===== config.mk =====
export PLATFORM = asap7
export DESIGN_NAME = rv_branch_predictor
export DESIGN_NICKNAME = d
export VERILOG_FILES = /design/src/rtl/rv_branch_predictor.sv
export SDC_FILE = /design/constraint.sdc
export NUM_CORES = 2
export LEC_CHECK = 0
export ABC_CLOCK_PERIOD_IN_PS = 1110
export BUFFER_PORTS_ARGS = -buffer_cell BUFx2_ASAP7_75t_R
export CAP_MARGIN = 25
export CORE_ASPECT_RATIO = 1.5
export CORE_MARGIN = 2
export CORE_UTILIZATION = 25
export CORNER = WC
export DETAILED_ROUTE_END_ITERATION = 8
export GPL_TIMING_DRIVEN = 0
export RECOVER_POWER = 25
export SKIP_LAST_GASP = 1
export SLEW_MARGIN = 10
export SYNTH_ARGS = -nofsm -noshare
export SYNTH_HDL_FRONTEND = slang
export SYNTH_SLANG_ARGS = --single-unit

===== constraint.sdc =====
# times in ps, capacitances in fF
create_clock -name clk -period 1110 [get_ports clk]
set_clock_uncertainty 20 [all_clocks]
set_input_delay 111 -clock clk [delete_from_list [all_inputs] [get_ports clk]]
set_output_delay 111 -clock clk [all_outputs]
set_load 5 [all_outputs]

===== src/rtl/rv_branch_predictor.sv =====
// Fetch-stage branch predictor: direct-mapped BTB with 2-bit saturating counters,
// trained from EX resolution, plus wrapping branch/mispredict performance counters.
module rv_branch_predictor #(
  parameter int unsigned ADDR_WIDTH = 32,
  parameter int unsigned ENTRIES    = 16,
  parameter int unsigned TAG_WIDTH  = 8,
  parameter int unsigned CNT_WIDTH  = 32
) (
  input  logic                  clk,
  input  logic                  rst_n,
  input  logic [ADDR_WIDTH-1:0] pc_f,
  output logic                  pred_taken_f,
  output logic [ADDR_WIDTH-1:0] pred_target_f,
  output logic [ADDR_WIDTH-1:0] pred_pc_next_f,
  input  logic                  upd_valid,
  input  logic [ADDR_WIDTH-1:0] upd_pc,
  input  logic                  upd_is_br,
  input  logic                  upd_taken,
  input  logic [ADDR_WIDTH-1:0] upd_target,
  input  logic                  upd_pred_taken,
  input  logic [ADDR_WIDTH-1:0] upd_pred_target,
  input  logic                  flush_all,
  output logic                  mispredict,
  output logic [ADDR_WIDTH-1:0] redirect_pc,
  output logic [CNT_WIDTH-1:0]  cnt_branch,
  output logic [CNT_WIDTH-1:0]  cnt_mispred
);

  localparam int unsigned IDX_W  = $clog2(ENTRIES);
  localparam int unsigned TAG_LO = IDX_W + 2;

  logic [ENTRIES-1:0]    valid_q;
  logic [TAG_WIDTH-1:0]  tag_q    [ENTRIES];
  logic [ADDR_WIDTH-1:0] target_q [ENTRIES];
  logic [1:0]            ctr_q    [ENTRIES];
  logic [CNT_WIDTH-1:0]  cnt_branch_q, cnt_mispred_q;

  logic [IDX_W-1:0]     idx_f, idx_u;
  logic [TAG_WIDTH-1:0] tag_f, tag_u;
  logic                 hit_f, uhit, act_taken;

  logic                  ent_we;
  logic                  valid_d;
  logic [TAG_WIDTH-1:0]  tag_d;
  logic [ADDR_WIDTH-1:0] target_d;
  logic [1:0]            ctr_d;

  // Only the index and tag fields of the PCs are consumed by the table.
  logic unused_pc_bits;
  assign unused_pc_bits = ^{pc_f, upd_pc};

  assign idx_f = pc_f[IDX_W+1:2];
  assign tag_f = pc_f[TAG_LO+TAG_WIDTH-1:TAG_LO];
  assign idx_u = upd_pc[IDX_W+1:2];
  assign tag_u = upd_pc[TAG_LO+TAG_WIDTH-1:TAG_LO];

  // Lookup reads registered state only, so a same-cycle update is not visible.
  assign hit_f          = valid_q[idx_f] && (tag_q[idx_f] == tag_f);
  assign pred_taken_f   = hit_f && ctr_q[idx_f][1];
  assign pred_target_f  = hit_f ? target_q[idx_f] : '0;
  assign pred_pc_next_f = pred_taken_f ? pred_target_f : pc_f + ADDR_WIDTH'(4);

  assign act_taken   = upd_is_br && upd_taken;
  assign mispredict  = upd_valid &&
                       ((upd_pred_taken != act_taken) ||
                        (act_taken && upd_pred_taken && (upd_pred_target != upd_target)));
  assign redirect_pc = act_taken ? upd_target : upd_pc + ADDR_WIDTH'(4);

  assign uhit = valid_q[idx_u] && (tag_q[idx_u] == tag_u);

  always_comb begin
    ent_we   = 1'b0;
    valid_d  = valid_q[idx_u];
    tag_d    = tag_q[idx_u];
    target_d = target_q[idx_u];
    ctr_d    = ctr_q[idx_u];
    if (upd_valid && !flush_all) begin
      if (upd_is_br) begin
        if (uhit) begin
          ent_we = 1'b1;
          if (upd_taken) begin
            ctr_d    = (ctr_q[idx_u] == 2'b11) ? 2'b11 : ctr_q[idx_u] + 2'd1;
            target_d = upd_target;
          end else begin
            ctr_d = (ctr_q[idx_u] == 2'b00) ? 2'b00 : ctr_q[idx_u] - 2'd1;
          end
        end else if (upd_taken) begin
          ent_we   = 1'b1;
          valid_d  = 1'b1;
          tag_d    = tag_u;
          target_d = upd_target;
          ctr_d    = 2'b10;
        end
      end else if (uhit) begin
        // A non-branch matched the entry: the entry aliases a stale branch.
        ent_we  = 1'b1;
        valid_d = 1'b0;
      end
    end
  end

  always_ff @(posedge clk or negedge rst_n) begin
    if (!rst_n) begin
      valid_q <= '0;
      for (int i = 0; i < int'(ENTRIES); i++) begin
        tag_q[i]    <= '0;
        target_q[i] <= '0;
        ctr_q[i]    <= 2'b01;
      end
    end else if (flush_all) begin
      valid_q <= '0;
    end else if (ent_we) begin
      valid_q[idx_u]  <= valid_d;
      tag_q[idx_u]    <= tag_d;
      target_q[idx_u] <= target_d;
      ctr_q[idx_u]    <= ctr_d;
    end
  end

  always_ff @(posedge clk or negedge rst_n) begin
    if (!rst_n) begin
      cnt_branch_q  <= '0;
      cnt_mispred_q <= '0;
    end else begin
      if (upd_valid && upd_is_br) cnt_branch_q <= cnt_branch_q + 1'b1;
      if (mispredict)             cnt_mispred_q <= cnt_mispred_q + 1'b1;
    end
  end

  assign cnt_branch  = cnt_branch_q;
  assign cnt_mispred = cnt_mispred_q;

endmodule


==> flow_summary.yaml <==
routing:
  ant_nets: 0
  via_per_inst: 9.01
  routedWlPerCell_um: 4.73
  initialDrtViolationCount: 2019
  route.detailed.drc: 0
  first_pass_iters: 6
  routed_wl_um: 36100
  dr_total_vias: 68729
cts:
  clk_latency_ps: 144
  clockBufferDepth: 3
  root_buffer: "BUFx16f"
  ctsHtreeMaxLevel: 2
  cts_made_buffers: 47
  clkSinkCount: 752
  cts_tree: "built"
  clk_pin_slew_ps: 23
floorplanning:
  initial_utilization_pct: 25.2
  core_um2: 2980
  rows: 247
  dieHeight_um: 71.1
  ios: 297
  die_w_um: 48.7
  dieArea_um2: 3460
timing:
  timing.fmax_mhz: 906
  rsz0062_at_grt: "false"
  layout_setup_ws_ps: 5.98
  tightest_slew_ps: 459
  fin_crit_ps: 1104
  relSlewSlack_pct: -43.5
  setup_viol: 0
  post-route-period-util_pct: 99.5
  whs_ps: 44.7
  hold_violations: 0
  slew_viol_final: 521
power_and_ir_drop:
  vdd_ir_drop_max_mv: 1.57
  leakage_nw: 8800
  finalPower_mw: 1.85
  p_per_area_nw_per_um2: 2170
yosys:
  synth.most_common_cell: "NAND2x1"
  ys.warnings.count: 1
  avgSynthCellArea_um2: 0.128
  synth_ff_type: "DFFASRHQNx1"
  ys_ff_latch: 752
  yosysUniqueCellTypes: 43
  synthArstFlopShare_pct: 100
  netlist_instances: 5863
  netlist_area_um2: 750
  netlist_top_cells_area: "DFFASRHQNx1 38%, NAND2x1 12%, OA211x2 9.7%"
  seq_area_frac_synth_pct: 38.0
  yosys-top-cells-count: "1,064 x NAND2x1, 752 x DFFASRHQNx1, 623 x OA211x2, 551 x INVx1, 530 x OA21x2"
  synth_largest_area_cell: "DFFASRHQNx1"
  yosys.area.top_type_share_pct: 38.0
worst_setup_path:
  crit_arrival_ps: 973
  critical_path_peak_fanout: 10
  crit_type: "primary input to output port"
  worstSetupStartpointType: "primary input"
  crit_required_ps: 979
  critPathCaptureType: "output port"
finish:
  final_layout_size_suffix_gt1_share_pct: 37.3
  diodes: 0
  nets: 7108
  fin_cells: 7629
  syn2layout_area_growth_pct: 13.6
  post-route-util_pct: 28.6
global_routing:
  grt.busiest_layer: "M3"
  grt_pass1_wl_um: 46400
  grt_usage_pct: 11.9
  grt.overflow.total: 0
  grt_max_degree: 63
  grt_pass1_vias: 56804
  grt_use_m3_pct: 24.1
  grtUsagem2_pct: 21.3
  grt.m4_usage_pct: 5.40
placed_design:
  gp_congestion: 0.698
  dp_hpwl_um: 26900
  post-place-ws_ps: -168
  dpl.cell_count: 7536
  portBuffers: 290
worst_hold_path:
  min_path_type: "primary input to flip-flop"
status:
  outcome: "complete, but fails checks"
  violations: "slew limit"
flow_run:
  cap_violations: 0
-- kinds of logic after synthesis --
group,Yosys count,synth area share (%)
AOI/OAI and AO/OA,1804,25.9
xor gates and xnor gates,133,2.85
buffers and inverters,1064,8.22
DFF,752,38.0
other,1,0.00583
and+or+nand+nor,2109,25.0
-- per-stage QoR --
step                area [µm²]   TNS, ps
floorplan                  783         0
global placement           822  -1248290
detailed placement         828     -3135
CTS                        856         0
global route               852         0
finish                     852         0
-- worst max-delay path: stages --
cell     delay, ps
BUFx2           26
BUFx2           53
AND5x1          97
AND5x1         108
AND3x1          94
AND3x1          74
AND2x2          44
AND3x2          76
AND3x1          78
AND5x1          72
XNOR2x2         57
OAI21x1         18
BUFx2           49
-- final cells by class --
type / count / area, µm²
Fill cell: 13372 / 2130
Tie cell: 752 / 32.9
Tap cell: 618 / 18.0
Inverter: 552 / 24.2
Timing Repair Buffer: 310 / 24.1
Sequential cell: 752 / 285
Clock buffer: 66 / 23.1
Buffer: 512 / 37.6
Multi-Input combinational cell: 4046 / 403
Clock inverter: 21 / 3.69
-- layout by cell type, fill, tap and decap left out, drive strengths merged, types with 2 or more instances in the layout --
cell	n
AND2	379
AND3	151
AND4	38
AND5	15
AO21	336
AO211	2
AO22	4
AO221	2
AO32	10
AOI21	201
AOI22	13
BUF	888
CKINVDC	6
DFFASRHQN	752
INV	567
NAND2	1064
NOR2	115
NOR3	8
OA21	530
OA211	623
OA22	4
OA33	3
OAI21	67
OAI22	4
OR2	17
OR3	267
OR4	40
OR5	14
TIEHI	752
XNOR2	117
XOR2	16
-- per-layer routing --
layer / vias up / wire (µm)
M7: - / 38
M3: 7724 / 16900
M1: 21194 / -
M2: 38188 / 9580
M6: 10 / 39
M4: 1564 / 5590
M5: 49 / 3890
-- state kept, by name, indices dropped and copies added (netlist names) --
name / flops
ctr_q: 32
tag_q: 128
cnt_branch: 32
cnt_mispred: 32
target_q: 512
valid_q: 16
-- final timing paths --
path,startpoint,end,slack [ps],depth (start not counted)
worst max-delay path,pc_f[2],pred_pc_next_f[31],6,13
worst min-delay path,upd_pred_taken,cnt_mispred[0]$_DFFE_PN0P_,45,4
worst max register to register,tag_q[93]$_DFFE_PN0P_,target_q[377]$_DFFE_PN0P_,118,12
worst min register to register,cnt_branch[31]$_DFFE_PN0P_,cnt_branch[31]$_DFFE_PN0P_,67,1
max in group asynchronous,rst_n,cnt_mispred[18]$_DFFE_PN0P_,152,7
min in group asynchronous,rst_n,cnt_branch[0]$_DFFE_PN0P_,76,4
-- power by group --
group | internal [mW] | switching [mW]
Sequential | 0.606 | 0.0604
Combinational | 0.230 | 0.299
Clock | 0.377 | 0.266
Total | 1.21 | 0.625
-- what timing repair did --
item | 4_1_cts | 5_1_grt
pin swaps | 1 | 0
hold buffers | 5 | 0
endpoints found under the hold margin | 35 | 0
endpoints found under the setup margin | 33 | 5
setup buffers | 1 | 0
Power figures use the tool's default switching activity.
